`config.mk`:
```
export PLATFORM = asap7
export DESIGN_NAME = dmem_ctrl
export DESIGN_NICKNAME = d
export VERILOG_FILES = /design/src/rtl/dmem_ctrl.sv
export SDC_FILE = /design/constraint.sdc
export NUM_CORES = 1
export LEC_CHECK = 0
export BUFFER_PORTS_ARGS = -buffer_cell BUFx2_ASAP7_75t_R
export CORE_MARGIN = 1
export CORE_UTILIZATION = 53
export CORNER = TC
export CTS_CLUSTER_SIZE = 12
export DETAILED_ROUTE_END_ITERATION = 10
export GPL_TIMING_DRIVEN = 0
export HOLD_SLACK_MARGIN = 12.0
export PLACE_DENSITY_LB_ADDON = 0.12
export SKIP_CTS_REPAIR_TIMING = 1
export SLEW_MARGIN = 15
export SYNTH_ARGS = -nofsm -noshare
export SYNTH_HDL_FRONTEND = slang
export SYNTH_SLANG_ARGS = --single-unit
```
`constraint.sdc`:
```
# times in ps, capacitances in fF
create_clock -name clk -period 380 [get_ports clk]
set_clock_uncertainty 20 [all_clocks]
set_input_delay 19 -clock clk [delete_from_list [all_inputs] [get_ports clk]]
set_output_delay 19 -clock clk [all_outputs]
set_load 0.5 [all_outputs]
```
`src/rtl/dmem_ctrl.sv`:
```
// dmem_ctrl: MEM-stage data-memory responder for the RV32I pipeline.
// Drives a single-port synchronous SRAM with WAIT_STATES extra cycles,
// stalls the pipeline until completion and returns aligned, extended load data.
// Optional feature macro: DMEM_MISALIGN_TRAP_EN -- when defined, misaligned
// half/word requests skip the SRAM and complete next cycle with misalign=1;
// when undefined, misaligned low address bits are ignored and misalign is 0.
module dmem_ctrl #(
  parameter int unsigned ADDR_WIDTH  = 12,
  parameter int unsigned WAIT_STATES = 1
) (
  input  logic                  clk,
  input  logic                  rst,
  input  logic                  req_en,
  input  logic                  req_wr,
  input  logic [3:0]            req_byte,
  input  logic                  req_unsigned,
  input  logic [31:0]           req_addr,
  input  logic [31:0]           req_wdata,
  output logic                  stall,
  output logic                  rsp_valid,
  output logic [31:0]           rsp_rdata,
  output logic                  misalign,
  output logic                  sram_ce,
  output logic                  sram_we,
  output logic [3:0]            sram_be,
  output logic [ADDR_WIDTH-1:0] sram_addr,
  output logic [31:0]           sram_wdata,
  input  logic [31:0]           sram_rdata
);

  localparam int unsigned CNT_W = 4;
  localparam logic [CNT_W-1:0] CNT_INIT =
    (WAIT_STATES == 0) ? '0 : CNT_W'(WAIT_STATES - 32'd1);

  typedef enum logic [1:0] {IDLE, ACCESS, WAIT, DONE} state_e;
  typedef enum logic [1:0] {SZ_BYTE, SZ_HALF, SZ_WORD} size_e;

  state_e                  state_q, state_d;
  logic [CNT_W-1:0]        cnt_q, cnt_d;
  size_e                   size_q, size_d;
  logic [1:0]              off_q, off_d;
  logic                    wr_q, wr_d;
  logic                    uns_q, uns_d;
  logic                    misal_q, misal_d;
  logic [31:0]             rdata_q, rdata_d;
  logic                    rsp_valid_q, rsp_valid_d;
  logic                    misalign_q, misalign_d;
  logic                    sram_ce_q, sram_ce_d;
  logic                    sram_we_q, sram_we_d;
  logic [3:0]              sram_be_q, sram_be_d;
  logic [ADDR_WIDTH-1:0]   sram_addr_q, sram_addr_d;
  logic [31:0]             sram_wdata_q, sram_wdata_d;

  size_e       req_size_c;
  logic [1:0]  req_off_c;
  logic [3:0]  req_be_c;
  logic [31:0] req_wdata_sh_c;
  logic        req_misal_c;
  logic [31:0] ld_shift_c;
  logic [31:0] ld_data_c;

  // Upper byte-address bits beyond the SRAM depth are intentionally dropped.
  logic unused_addr_hi;
  assign unused_addr_hi = ^req_addr[31:ADDR_WIDTH+2];

  // Decode the incoming request: size, effective lane offset, lane mask, shifted data.
  always_comb begin
    req_size_c = SZ_WORD;
    req_off_c  = 2'd0;
    req_be_c   = 4'b1111;
    case (req_byte)
      4'b0001: begin
        req_size_c = SZ_BYTE;
        req_off_c  = req_addr[1:0];
        req_be_c   = 4'b0001 << req_off_c;
      end
      4'b0011: begin
        req_size_c = SZ_HALF;
        req_off_c  = {req_addr[1], 1'b0};
        req_be_c   = 4'b0011 << req_off_c;
      end
      default: ;
    endcase
    req_wdata_sh_c = req_wdata << {req_off_c, 3'b000};
`ifdef DMEM_MISALIGN_TRAP_EN
    req_misal_c = ((req_size_c == SZ_HALF) && req_addr[0]) ||
                  ((req_size_c == SZ_WORD) && (req_addr[1:0] != 2'd0));
`else
    req_misal_c = 1'b0;
`endif
  end

  // Align SRAM read data to bit 0 and extend to 32 bits.
  always_comb begin
    ld_shift_c = sram_rdata >> {off_q, 3'b000};
    case (size_q)
      SZ_BYTE: ld_data_c = {{24{ld_shift_c[7] & ~uns_q}}, ld_shift_c[7:0]};
      SZ_HALF: ld_data_c = {{16{ld_shift_c[15] & ~uns_q}}, ld_shift_c[15:0]};
      default: ld_data_c = ld_shift_c;
    endcase
  end

  // Response data: live in DONE, held afterwards until the next completion.
  always_comb begin
    rsp_rdata = rdata_q;
    if (state_q == DONE) begin
      rsp_rdata = (wr_q || misal_q) ? 32'd0 : ld_data_c;
    end
  end

  // Pipeline hold: from request acceptance until the completing cycle.
  assign stall = ~rst & (((state_q == IDLE) & req_en) |
                         (state_q == ACCESS) | (state_q == WAIT));

  // Next-state and registered-output logic.
  always_comb begin
    state_d      = state_q;
    cnt_d        = cnt_q;
    size_d       = size_q;
    off_d        = off_q;
    wr_d         = wr_q;
    uns_d        = uns_q;
    misal_d      = misal_q;
    rdata_d      = rdata_q;
    rsp_valid_d  = 1'b0;
    misalign_d   = 1'b0;
    sram_ce_d    = 1'b0;
    sram_we_d    = 1'b0;
    sram_be_d    = sram_be_q;
    sram_addr_d  = sram_addr_q;
    sram_wdata_d = sram_wdata_q;
    case (state_q)
      IDLE: begin
        if (req_en) begin
          size_d  = req_size_c;
          off_d   = req_off_c;
          wr_d    = req_wr;
          uns_d   = req_unsigned;
          misal_d = req_misal_c;
          if (req_misal_c) begin
            state_d     = DONE;
            rsp_valid_d = 1'b1;
            misalign_d  = 1'b1;
          end else begin
            state_d      = ACCESS;
            sram_ce_d    = 1'b1;
            sram_we_d    = req_wr;
            sram_be_d    = req_be_c;
            sram_addr_d  = req_addr[ADDR_WIDTH+1:2];
            sram_wdata_d = req_wdata_sh_c;
          end
        end
      end
      ACCESS: begin
        if (WAIT_STATES == 0) begin
          state_d     = DONE;
          rsp_valid_d = 1'b1;
        end else begin
          cnt_d   = CNT_INIT;
          state_d = WAIT;
        end
      end
      WAIT: begin
        if (cnt_q == '0) begin
          state_d     = DONE;
          rsp_valid_d = 1'b1;
        end else begin
          cnt_d = cnt_q - CNT_W'(1);
        end
      end
      DONE: begin
        rdata_d = rsp_rdata;
        state_d = IDLE;
      end
      default: state_d = IDLE;
    endcase
  end

  // State and output registers with synchronous reset.
  always_ff @(posedge clk) begin
    if (rst) begin
      state_q      <= IDLE;
      cnt_q        <= '0;
      size_q       <= SZ_WORD;
      off_q        <= '0;
      wr_q         <= 1'b0;
      uns_q        <= 1'b0;
      misal_q      <= 1'b0;
      rdata_q      <= '0;
      rsp_valid_q  <= 1'b0;
      misalign_q   <= 1'b0;
      sram_ce_q    <= 1'b0;
      sram_we_q    <= 1'b0;
      sram_be_q    <= '0;
      sram_addr_q  <= '0;
      sram_wdata_q <= '0;
    end else begin
      state_q      <= state_d;
      cnt_q        <= cnt_d;
      size_q       <= size_d;
      off_q        <= off_d;
      wr_q         <= wr_d;
      uns_q        <= uns_d;
      misal_q      <= misal_d;
      rdata_q      <= rdata_d;
      rsp_valid_q  <= rsp_valid_d;
      misalign_q   <= misalign_d;
      sram_ce_q    <= sram_ce_d;
      sram_we_q    <= sram_we_d;
      sram_be_q    <= sram_be_d;
      sram_addr_q  <= sram_addr_d;
      sram_wdata_q <= sram_wdata_d;
    end
  end

  assign rsp_valid  = rsp_valid_q;
  assign misalign   = misalign_q;
  assign sram_ce    = sram_ce_q;
  assign sram_we    = sram_we_q;
  assign sram_be    = sram_be_q;
  assign sram_addr  = sram_addr_q;
  assign sram_wdata = sram_wdata_q;

endmodule

```
# Yosys cells after proc, flatten, opt, wreduce, memory -nomap -nowiden
# Cells that the tools add are included.
[word_totals]
input_bits = 105
register_bits = 95
output_inout_bits = 85
wordCells = 61
[classes]
eq_ne = 9
addsub = 1
reduce_logical = 10
bitwise_logic = 11
n_mux = 13
n_shift = 4
[op_table]
columns = ["cell", "n"]
rows = [
  ["$mux W32", 2],
  ["$pmux W32 S2", 1],
  ["$shl A32 B5 Y32", 1],
  ["$shr A32 B5 Y32", 1],
  ["$pmux W4 S2", 2],
  ["$pmux W2 S2", 2],
  ["$pmux W2 S4", 1],
  ["$reduce_and A2 Y1", 3],
  ["$not A1 Y1", 5],
  ["$and A1 B1 Y1", 4],
  ["$eq A2 B1 Y1 const B", 2],
  ["$eq A2 B2 Y1 const B", 2],
  ["$eq A4 B1 Y1 const B", 1],
  ["$eq A4 B2 Y1 const B", 1],
  ["$logic_not A2 Y1", 2],
  ["$logic_not A4 Y1", 1],
  ["$mux W2", 2],
  ["$mux W4", 1],
  ["$ne A2 B2 Y1 const B", 2],
  ["$reduce_or A2 Y1", 2],
  ["$shl A1 B2 Y4 const A", 1],
  ["$shl A2 B2 Y4 const A", 1],
  ["$sub A4 B1 Y4 const B", 1],
  ["$reduce_or A3 Y1", 1],
  ["other kinds (4)", 6],
]

# Longest topological paths before layout
# Gate-level depths: netlist (run 1).
[depth]
ltp_word = 5
depth_mapped = 8
ltp_nobuf = 5

# Least setup slack after synthesis (run 1)
# Ideal clock, no wire load.
[synth_path]
path_kind = "reg-to-output"
start = "register off_q[0]"
end = "output rsp_rdata[20]"
path_stages_with_launch = 8
n_path_buf = 2
arrival_ps = 249.9
required_time_ps = 341.0
setup_slack_ps = 91.1
cell_sequence = "DFFHQNx1 -> BUFx6f -> AND2x2 -> AO21x1 -> AO21x1 -> OA211x2 -> BUFx6f -> OR2x6"
[synth_between]
elab_chain_cells = 5
elab_cells_between_ends = 6
[synth_rtl]
columns = ["item", "line", "source"]
rows = [
  ["start, declared", "41", "logic [1:0] off_q, off_d;"],
  ["start signal, assigned", "185", "off_q <= '0;"],
  ["start signal, assigned", "201", "off_q <= off_d;"],
  ["$shr A32 B5 Y32 (*)", "95", "ld_shift_c = sram_rdata >> {off_q, 3'b000};"],
  ["$and A1 B1 Y1 (on tied branches)", "98, 97", ""],
  ["$pmux W32 S2 (*)", "96", "case (size_q)"],
  ["$mux W32 (*)", "107", "rsp_rdata = (wr_q || misal_q) ? 32'd0 : ld_data_c;"],
  ["$mux W32 (*)", "106", "if (state_q == DONE) begin"],
  ["end, declared", "21", "output logic [31:0] rsp_rdata,"],
]
# Every way passes the cells marked *; elsewhere a longest branch is shown, timed or not.

# Worst setup path in the final report (run 1)
[layout_path]
start = "register off_q[0]"
end = "output rsp_rdata[26]"
# The elaborated chain is that of the path after synthesis.

==> results of run 1 <==
==> cells in the final DEF, fill, tap and decap left out, drive strengths merged, types with 3 or more instances in the layout <==
master  synthesis  routed
AND2           54      54
AND3           12      12
AND5            7       7
AO21           37      37
AO22            6       6
AO222           4       4
AO32           31      31
AOI21           4       4
BUF            44     417
DFFHQN         95      95
INV            87      87
NAND2          24      24
NOR2           17      17
OA21           48      48
OA211          42      42
OA31            3       3
OAI22          23      23
OR2            29      29
OR3            19      19
==> state kept, by name, indices dropped and copies added, names as in the netlist <==
| name | flops |
|---|---|
| sram_we | 1 |
| sram_wdata | 32 |
| state_q | 2 |
| wr_q | 1 |
| cnt_q | 4 |
| rsp_valid | 1 |
| size_q | 2 |
| sram_be | 4 |
| uns_q | 1 |
| sram_addr | 12 |
| off_q | 2 |
| sram_ce | 1 |
| rdata_q | 32 |
==> cell usage after synthesis (all sizes together), types with 2 or more instances <==
| library cell | count | area (µm²) |
|---|---|---|
| OAI22 | 23 | 3.35 |
| AND3 | 12 | 1.05 |
| AND2 | 54 | 4.78 |
| AO32 | 31 | 3.62 |
| AND5 | 7 | 0.816 |
| OR2 | 29 | 3.85 |
| DFFHQN | 95 | 27.7 |
| OA21 | 48 | 4.90 |
| OAI21 | 2 | 0.233 |
| NAND2 | 24 | 2.10 |
| AO22 | 6 | 0.787 |
| INV | 87 | 3.89 |
| AO222 | 4 | 0.700 |
| AOI21 | 4 | 0.467 |
| NOR2 | 17 | 1.55 |
| OA211 | 42 | 4.90 |
| OA31 | 3 | 0.656 |
| BUF | 44 | 3.95 |
| OR3 | 19 | 1.66 |
| AND4 | 2 | 0.219 |
| AO21 | 37 | 3.24 |
==> stage by stage <==
| stage | hold slack (ps) | setup WS [ps] | utilization |
|---|---|---|---|
| floorplan | -3.84 | 91.1 | - |
| global placement | 21.4 | 60.7 | 0.653 |
| detailed placement | 21.3 | 57.2 | 0.653 |
| CTS | -54.0 | -18.4 | 0.670 |
| global route | -11.3 | -23.2 | 0.781 |
| finish | -8.23 | -13.7 | 0.781 |
==> power by group through the flow <==
stage	Sequential (mW)	Clock (mW)	Combinational [mW]
global placement	0.342	0	0.166
floorplan	0.341	0	0.113
CTS	0.329	0.213	0.169
finish	0.329	0.213	0.214
detailed placement	0.342	0	0.168
global route	0.330	0.221	0.222
==> worst reg2reg max path, stage delays in order (launching register included) <==
cell	delay [ps]
DFFHQNx1	71
BUFx6f	28
BUFx3	20
BUFx6f	17
BUFx6f	19
BUFx6f	22
NAND2x1	11
OA211x2	35
OAI22x1	17
BUFx2	24
AND2x2	19
BUFx2	17
==> final cells by class <==
| class | instances | share of cell area |
|---|---|---|
| Buffer | 44 | 0.0372 |
| Clock buffer | 16 | 0.0209 |
| Inverter | 87 | 0.0362 |
| Multi-Input combinational cell | 370 | 0.370 |
| Sequential cell | 95 | 0.257 |
| Tap cell | 86 | 0.0233 |
| Tie cell | 1 | 0.000406 |
| Timing Repair Buffer | 357 | 0.255 |
==> cell families (layout without fill, tap and decap cells) <==
logic type	after synthesis	in the layout	share of synthesized area
other	1	1	0.000581
buffers and inverters	131	504	0.104
AOI/OAI and AO/OA	201	201	0.305
and+or+nand+nor	168	168	0.220
xor gates and xnor gates	1	1	0.00213
DFF	95	95	0.368
==> layer usage <==
layer | wire length (µm) | up-vias
M7 | 0 | -
M6 | 0 | 0
M5 | 91 | 0
M4 | 288 | 110
M3 | 1150 | 638
M2 | 710 | 3854
M1 | - | 2810
==> path summary, 6_finish.rpt <==
| path | slack, ps | cells past startpoint | from | end |
|---|---|---|---|---|
| worst max-delay path | -14 | 8 | off_q[0] | rsp_rdata[26] |
| worst min-delay path | -8 | 5 | sram_rdata[0] | rdata_q[0] |
| worst max register to register | 49 | 11 | off_q[0] | rdata_q[1] |
| worst min register to register | 34 | 1 | rdata_q[10] | rdata_q[10] |
==> results.tsv, run 1 <==
stage	metric	value	unit
status	outcome	complete, but fails checks	
status	failing checks	negative hold slack, negative setup slack	
logic_synthesis	post-synth net total	702	
power_and_ir_drop	combinational share of power	0.283	
timing	Tcrit/Tclk final	1.04	
final_layout	Nets	1070	
clock_tree	root buf cell	BUFx4	
timing	RSZ-0062 raised after global routing	true	
clock_tree	cts bufs inserted	9	
min_path	Worst Hold Class	in2reg	
worst_setup_path	kind of end point of the critical path	output port	
timing	Hold Worst Slack	-8.23	ps
final_layout	area taken by multi-input logic gates	39.9	µm²
detailed_routing	Vias	7412	
logic_synthesis	Netlist cell types	37	
logic_synthesis	synthesis-stage register bit count	95	
worst_setup_path	CP Launch Type	register	
floorplan	Site Rows	43	
logic_synthesis	Synthesis Warnings	1	
grt	number of global-route vias before repair	6074	
logic_synthesis	dominant synthesized flop cell	DFFHQNx1	
clock_tree	H-tree Lvls	3	
detailed_routing	drt wl/cell	2.12	µm
grt	gr busiest metal	M2	
logic_synthesis	register area share after synthesis	0.368	
final_layout	fillers	651	
worst_setup_path	CP arrival	355	ps
worst_setup_path	worst path required time	341	ps
detailed_routing	Routed WL	2240	µm
power_and_ir_drop	Pint	553	µW
placed_design	port buffer count	169	
final_layout	ratio of cells with drive above 1 in the final layout	0.623	
floorplan	Die Y	13.9	µm
clock_tree	Clock Latency Late Sink	66	ps
timing	Worst-Margin Slew	71.1	ps
timing	Tmin final	394	ps
grt	M4 global-route usage	0.0468	
grt	Total Routing Usage GR	0.121	
worst_setup_path	Slowest cell on crit path	DFFHQNx1	
logic_synthesis	synthesized area	75.3	µm²
grt	first-pass GRT wire length	2970	µm
worst_setup_path	critical-path maximum fanout	8	
worst_setup_path	Worst path top cell family by delay	compound AO/OA/AOI/OAI gates	
power_and_ir_drop	clock power share	0.282	
final_layout	final instance area	108	µm²
power_and_ir_drop	Pwr per Cell Area	7020	mW/mm²
timing	post-route worst setup slack	-13.7	ps
final_layout	final std cells w/o fill	1056	
grt	GR Util M3	0.246	
clock_tree	clk sinks	95	
detailed_routing	Detailed Routing Iterations Pass 1	4	
placed_design	Cell Count Post-Placement	852	
grt	GRT overflow	0	
worst_setup_path	worst path bufs/invs	3	
placed_design	placer congestion estimate	0.569	
logic_synthesis	cell count after synthesis	597	
timing	setup TNS	-179	ps
detailed_routing	via/cell ratio	7.02	
worst_setup_path	delay of the slowest cell on the worst path	69	ps
detailed_routing	Iteration-0 DRC Markers	194	
final_layout	register area	27.7	µm²
timing	FMAX	2540	MHz
grt	largest net degree at the start of global routing	15	
timing	Rel. slew slack	0.778	
run	Max Cap Viol	0	
power_and_ir_drop	proportion of power drawn by flip-flops and latches	0.435	
clock_tree	CTS max path bufs	2	
power_and_ir_drop	sw power	202	µW
logic_synthesis	Syn Area/Cell	0.126	µm²
grt	GR Layer Usage M2	0.252	
clock_tree	CTS tree	done	
worst_setup_path	kind of critical path	reg2out	
placed_design	placed inst area	90.1	µm²
floorplan	total die area	194	µm²
power_and_ir_drop	overall power	756	µW
detailed_routing	post-route ant nets	0	
floorplan	io pins	190	
power_and_ir_drop	peak supply drop	0.00348	V
floorplan	Horiz. Die Dim	13.9	µm
floorplan	CORE AREA	138	µm²
placed_design	placed wire-length estimate	1510	µm
worst_setup_path	CP cell instances	BUFx6f > AND2x4 > AO21x1 > AO21x1 > OA211x2 > BUFx6f > OR2x6 > BUFx6f	
timing	# setup viols final	15	
final_layout	Antenna Cells	0	
logic_synthesis	Synth async-reset ratio	0	
timing	final hold viol count	5	
worst_setup_path	most used cell, CP	BUFx6f	
detailed_routing	drt drc	0	
power_and_ir_drop	Pleak	115	nW
clock_tree	CTS clk-pin slew, worst paths	27	ps
floorplan	Starting Density	0.546	
power_and_ir_drop	switching share of power	0.267	
final_layout	area delta synth->final	43.0	%
timing	fin. max-slew vios	0	
Power figures use the tool's default switching activity.
==> run 2, diff against run 1 <==
RECOVER_POWER = 100   (was unset)
==> results.tsv, run 2 (synthesis gave the netlist of run 1 again) <==
stage	metric	value	unit
status	outcome	complete, but fails checks	
status	failing checks	negative hold slack, negative setup slack	
final_layout	Nets	1070	
detailed_routing	drt drc	0	
worst_setup_path	critical-path maximum fanout	8	
final_layout	ratio of cells with drive above 1 in the final layout	0.623	
floorplan	io pins	190	
clock_tree	root buf cell	BUFx4	
timing	Rel. slew slack	0.777	
worst_setup_path	Reg-to-Reg End	rdata_q[1]	
timing	# setup viols final	15	
worst_setup_path	kind of critical path	reg2out	
floorplan	total die area	194	µm²
power_and_ir_drop	overall power	755	µW
clock_tree	H-tree Lvls	3	
placed_design	placer congestion estimate	0.569	
timing	RSZ-0062 raised after global routing	true	
min_path	Worst Hold Path Cells	5	
grt	number of global-route vias before repair	6074	
timing	Tmin final	394	ps
timing	Worst-Margin Slew	71.2	ps
timing	FMAX	2540	MHz
timing	post-route worst setup slack	-14.0	ps
grt	first-pass GRT wire length	2970	µm
timing	setup TNS	-183	ps
final_layout	most common cell after layout, fill and taps aside	BUFx2	
detailed_routing	post-route ant nets	0	
worst_setup_path	reg2reg start	off_q[0]	
clock_tree	Clock Latency Late Sink	66	ps
detailed_routing	Routed WL	2240	µm
floorplan	Die Y	13.9	µm
timing	final hold viol count	5	
timing	Hold Worst Slack	-8.09	ps
grt	GRT overflow	0	
placed_design	placed inst area	90.1	µm²
clock_tree	cts bufs inserted	9	
final_layout	fillers	654	
worst_setup_path	CP Launch Type	register	
floorplan	Starting Density	0.546	
power_and_ir_drop	peak supply drop	0.00349	V
clock_tree	CTS tree	done	
timing	fin. max-slew vios	0	
worst_setup_path	kind of end point of the critical path	output port	
detailed_routing	Vias	7403	
detailed_routing	Detailed Routing Iterations Pass 1	4	
worst_setup_path	CP arrival	355	ps
detailed_routing	via/cell ratio	7.01	
worst_setup_path	worst path required time	341	ps
grt	Total Routing Usage GR	0.121	
detailed_routing	Iteration-0 DRC Markers	194	
grt	largest net degree at the start of global routing	15	
detailed_routing	drt wl/cell	2.12	µm
placed_design	port buffer count	169	
final_layout	area delta synth->final	42.9	%
final_layout	final instance area	108	µm²
min_path	hold_sp	sram_rdata[0]	
floorplan	CORE AREA	138	µm²
final_layout	commonest cells after routing, fill and taps aside	BUFx2 (365), DFFHQNx1 (95), INVx1 (83), AND2x2 (52), OA21x2 (48)	
worst_setup_path	r2r setup slk	49	ps
clock_tree	CTS clk-pin slew, worst paths	28	ps
placed_design	placed wire-length estimate	1510	µm
clock_tree	clk sinks	95	
power_and_ir_drop	Pwr per Cell Area	7020	mW/mm²
min_path	Worst Hold Class	in2reg	
floorplan	Site Rows	43	
min_path	WHS Endpoint	rdata_q[0]	
clock_tree	CTS max path bufs	2	
power_and_ir_drop	Pleak	114	nW
worst_setup_path	worst reg-to-reg path cell count	11	
floorplan	Horiz. Die Dim	13.9	µm
run	Max Cap Viol	0	
final_layout	Antenna Cells	0	
timing	Tcrit/Tclk final	1.04	
final_layout	Final Util	0.780	
run 2: changes by cell type in the layout (fill, tap and decap cells not counted):
cell / delta
BUFx3: -3
BUFx2: +3
run 2: worst max-delay path by stage:
stage / cells past startpoint / endpoint / from / slack, ps
after floorplan: 7 / rsp_rdata[20] / off_q[0] / 91
final: 8 / rsp_rdata[26] / off_q[0] / -14
after detailed placement: 8 / rsp_rdata[26] / off_q[0] / 57
after CTS: 8 / rsp_rdata[26] / off_q[0] / -18
after global placement: 8 / rsp_rdata[26] / off_q[0] / 61
after global routing: 8 / rsp_rdata[26] / off_q[0] / -23
run 2: worst max-delay path, cell delays in order (launching register included):
cell	delay [ps]
DFFHQNx1	70
BUFx6f	30
AND2x4	19
AO21x1	21
AO21x1	25
OA211x2	48
BUFx6f	30
OR2x6	27
BUFx6f	16
run 2: area by class of cell:
cell class | instances | area (µm²) | share of cell area
Tie cell | 1 | 0.0437 | 0.000406
Multi-Input combinational cell | 370 | 39.9 | 0.370
Inverter | 87 | 3.89 | 0.0362
Buffer | 44 | 3.99 | 0.0371
Timing Repair Buffer | 357 | 27.4 | 0.254
Clock buffer | 16 | 2.25 | 0.0209
Tap cell | 86 | 2.51 | 0.0233
Sequential cell | 95 | 27.7 | 0.257
run 2: metal layers:
metal / share of wire / wire [µm] / GRT usage / vias to the layer above
M7: 0 / 0 / 0 / -
M5: 0.040 / 90 / 0.0437 / 0
M6: 0 / 0 / 0 / 0
M4: 0.13 / 296 / 0.0468 / 106
M1: - / - / - / 2810
M2: 0.32 / 710 / 0.252 / 3869
M3: 0.51 / 1140 / 0.246 / 618
run 2: power breakdown:
group	leakage (nW)	internal (mW)	switching, mW
Sequential	21.1	0.321	0.00767
Combinational	90.3	0.120	0.0936
Clock	2.98	0.112	0.101
Total	114	0.553	0.202
run 2: per-stage QoR:
stage	std cells	worst slack, ps
after floorplan	597	91.1
after global placement	852	60.7
after global routing	1056	-23.2
after detailed placement	852	57.2
after CTS	868	-18.4
final	1056	-14.0
==> run 3, diff against run 2 <==
ABC_AREA = 1   (was unset)
==> results.tsv, run 3 <==
stage	metric	value	unit
status	outcome	complete, but fails checks	
status	failing checks	negative hold slack	
placed_design	placed inst area	96.0	µm²
detailed_routing	via/cell ratio	6.61	
detailed_routing	Detailed Routing Iterations Pass 1	3	
logic_synthesis	post-synthesis compound-gate area fraction	0.369	
worst_setup_path	Worst path top cell family by delay	flip-flops	
timing	RSZ-0062 raised after global routing	true	
logic_synthesis	area share of fa/ha/maj cells after synthesis	0	
clock_tree	Clock Latency Late Sink	68	ps
power_and_ir_drop	combinational share of power	0.288	
final_layout	Antenna Cells	0	
clock_tree	CTS max path bufs	2	
logic_synthesis	Synthesis Warnings	1	
logic_synthesis	Syn Area/Cell	0.119	µm²
final_layout	Final Util	0.761	
grt	Total Routing Usage GR	0.117	
logic_synthesis	largest family of logic cells by synthesized area	compound AO/OA/AOI/OAI gates	
placed_design	port buffer count	170	
worst_setup_path	kind of critical path	reg2out	
logic_synthesis	count leader, synth	DFFHQNx1	
final_layout	area taken by multi-input logic gates	45.8	µm²
final_layout	register area	27.7	µm²
logic_synthesis	Yosys top cell by area	DFFHQNx1	
worst_setup_path	worst path bufs/invs	2	
timing	Tcrit/Tclk final	0.978	
power_and_ir_drop	Pint	521	µW
detailed_routing	Vias	7675	
clock_tree	CTS clk-pin slew, worst paths	31	ps
logic_synthesis	Netlist cell types	28	
timing	FMAX	2690	MHz
worst_setup_path	CP Launch Type	register	
clock_tree	H-tree Lvls	3	
worst_setup_path	CP arrival	333	ps
power_and_ir_drop	Pleak	109	nW
grt	GRT overflow	0	
logic_synthesis	post-synth net total	786	
clock_tree	CTS tree	done	
floorplan	Horiz. Die Dim	14.4	µm
grt	number of global-route vias before repair	6475	
power_and_ir_drop	switching share of power	0.306	
detailed_routing	Iteration-0 DRC Markers	141	
final_layout	fillers	729	
power_and_ir_drop	clock power share	0.273	
grt	first-pass GRT wire length	3110	µm
final_layout	area delta synth->final	40.6	%
final_layout	Nets	1171	
timing	setup TNS	0	ps
final_layout	final instance area	114	µm²
logic_synthesis	register area share after synthesis	0.342	
final_layout	final std cells w/o fill	1161	
worst_setup_path	kind of end point of the critical path	output port	
timing	Tmin final	372	ps
timing	fin. max-slew vios	0	
logic_synthesis	xor and xnor area share after synthesis	0	
detailed_routing	post-route ant nets	0	
timing	Worst-Margin Slew	105	ps
timing	# setup viols final	0	
power_and_ir_drop	peak supply drop	0.00340	V
floorplan	CORE AREA	150	µm²
grt	largest net degree at the start of global routing	17	
logic_synthesis	share of the synthesized area in the top cell type	0.342	
final_layout	ratio of cells with drive above 1 in the final layout	0.487	
placed_design	Cell Count Post-Placement	941	
power_and_ir_drop	overall power	751	µW
floorplan	Die Y	14.4	µm
run	Max Cap Viol	0	
detailed_routing	drt wl/cell	1.97	µm
clock_tree	clk sinks	95	
logic_synthesis	synthesized area	81.0	µm²
placed_design	placer congestion estimate	0.577	
logic_synthesis	Synth async-reset ratio	0	
timing	Hold Worst Slack	-17.1	ps
final_layout	commonest cells after routing, fill and taps aside	BUFx2 (401), DFFHQNx1 (93), INVx1 (88), AO21x1 (73), NAND2x1 (73)	
logic_synthesis	cell count after synthesis	681	
power_and_ir_drop	proportion of power drawn by flip-flops and latches	0.440	
logic_synthesis	Simple-Gate Fraction of Synth Area	0.196	
placed_design	placed wire-length estimate	1610	µm
timing	final hold viol count	20	
detailed_routing	drt drc	0	
worst_setup_path	delay of the slowest cell on the worst path	81	ps
floorplan	total die area	206	µm²
logic_synthesis	synthesis-stage register bit count	95	
logic_synthesis	top post-synthesis cells by area	DFFHQNx1 (34%), AOI21x1 (10%), OAI21x1 (8.5%)	
timing	Rel. slew slack	0.671	
floorplan	io pins	190	
floorplan	Site Rows	45	
detailed_routing	Routed WL	2290	µm
logic_synthesis	top post-synthesis cells by count	DFFHQNx1 (95), INVx1 (89), AO21x1 (73), NAND2x1 (73), AOI21x1 (70)	
min_path	Worst Hold Class	in2reg	
final_layout	most common cell after layout, fill and taps aside	BUFx2	
worst_setup_path	critical-path maximum fanout	10	
logic_synthesis	dominant synthesized flop cell	DFFHQNx1	
power_and_ir_drop	Pwr per Cell Area	6590	mW/mm²
power_and_ir_drop	sw power	230	µW
worst_setup_path	Slowest cell on crit path	DFFHQNx2	
clock_tree	cts bufs inserted	9	
worst_setup_path	CP cell instances	AND2x2 > NAND2x1 > OA21x2 > OAI21x1 > BUFx6f > OAI21x1 > NAND2x1 > BUFx2	
worst_setup_path	worst path required time	341	ps
floorplan	Starting Density	0.541	
clock_tree	root buf cell	BUFx4	
run 3: cell types whose count changed in the layout (fill, tap and decap cells not counted), moves of 10 or more:
cell and change:
NOR2x1 +25, OA21x2 -14, OA211x2 -41, OR2x6 -16, AO32x1 -26, NAND2x1 +49
BUFx6f -23, OAI21x1 +57, OR2x2 -13, BUFx2 +36, AND2x2 -10, OR3x1 -18
AO21x1 +36, AOI21x1 +66
run 3: routing by layer:
metal	wire, µm	track usage	vias to the layer above
M5	161	0.0587	0
M3	1190	0.237	583
M1	-	-	3009
M2	716	0.243	3933
M6	0	0	0
M7	0	0	-
M4	227	0.0322	150
run 3: power by group through the flow:
stage	registers [mW]	logic [mW]	clock network [mW]
final	0.330	0.216	0.205
after floorplan	0.341	0.119	0
after CTS	0.330	0.174	0.204
after global placement	0.342	0.172	0
after detailed placement	0.343	0.173	0
after global routing	0.331	0.225	0.212
run 3: worst paths after layout:
kind / from / endpoint / slack (ps) / cells after the start
max reg2reg: state_q[1] / sram_wdata[0] / 30 / 9
max: off_q[0] / rsp_rdata[17] / 8 / 8
min: sram_rdata[13] / rdata_q[13] / -17 / 5
min reg2reg: sram_wdata[15] / sram_wdata[15] / 30 / 1
run 3: cell type report:
| cell class | instances | share of cell area |
|---|---|---|
| Tap cell | 90 | 0.0231 |
| Inverter | 92 | 0.0362 |
| Clock buffer | 13 | 0.0154 |
| Timing Repair Buffer | 374 | 0.241 |
| Tie cell | 1 | 0.000384 |
| Sequential cell | 95 | 0.244 |
| Clock inverter | 3 | 0.00499 |
| Buffer | 44 | 0.0333 |
| Multi-Input combinational cell | 449 | 0.403 |
run 3: cell families (layout without fill, tap and decap cells):
family,Yosys count,count (layout)
buf+inv,136,526
compound gates,273,273
flops,95,95
simple gates,176,176
other cells,1,1
run 3: tightest hold or removal path: stages:
cell and delay (ps):
BUFx2 18, OAI21x1 14, AOI21x1 10, OAI21x1 16, AOI21x1 9
run 3: metrics by stage:
stage / hold slack (ps) / setup WS, ps
floorplan: 3.80 / 89.3
global placement: 22.8 / 63.1
detailed placement: 23.1 / 58.7
CTS: -54.2 / -18.5
global route: -17.8 / -4.08
finish: -17.1 / 8.33
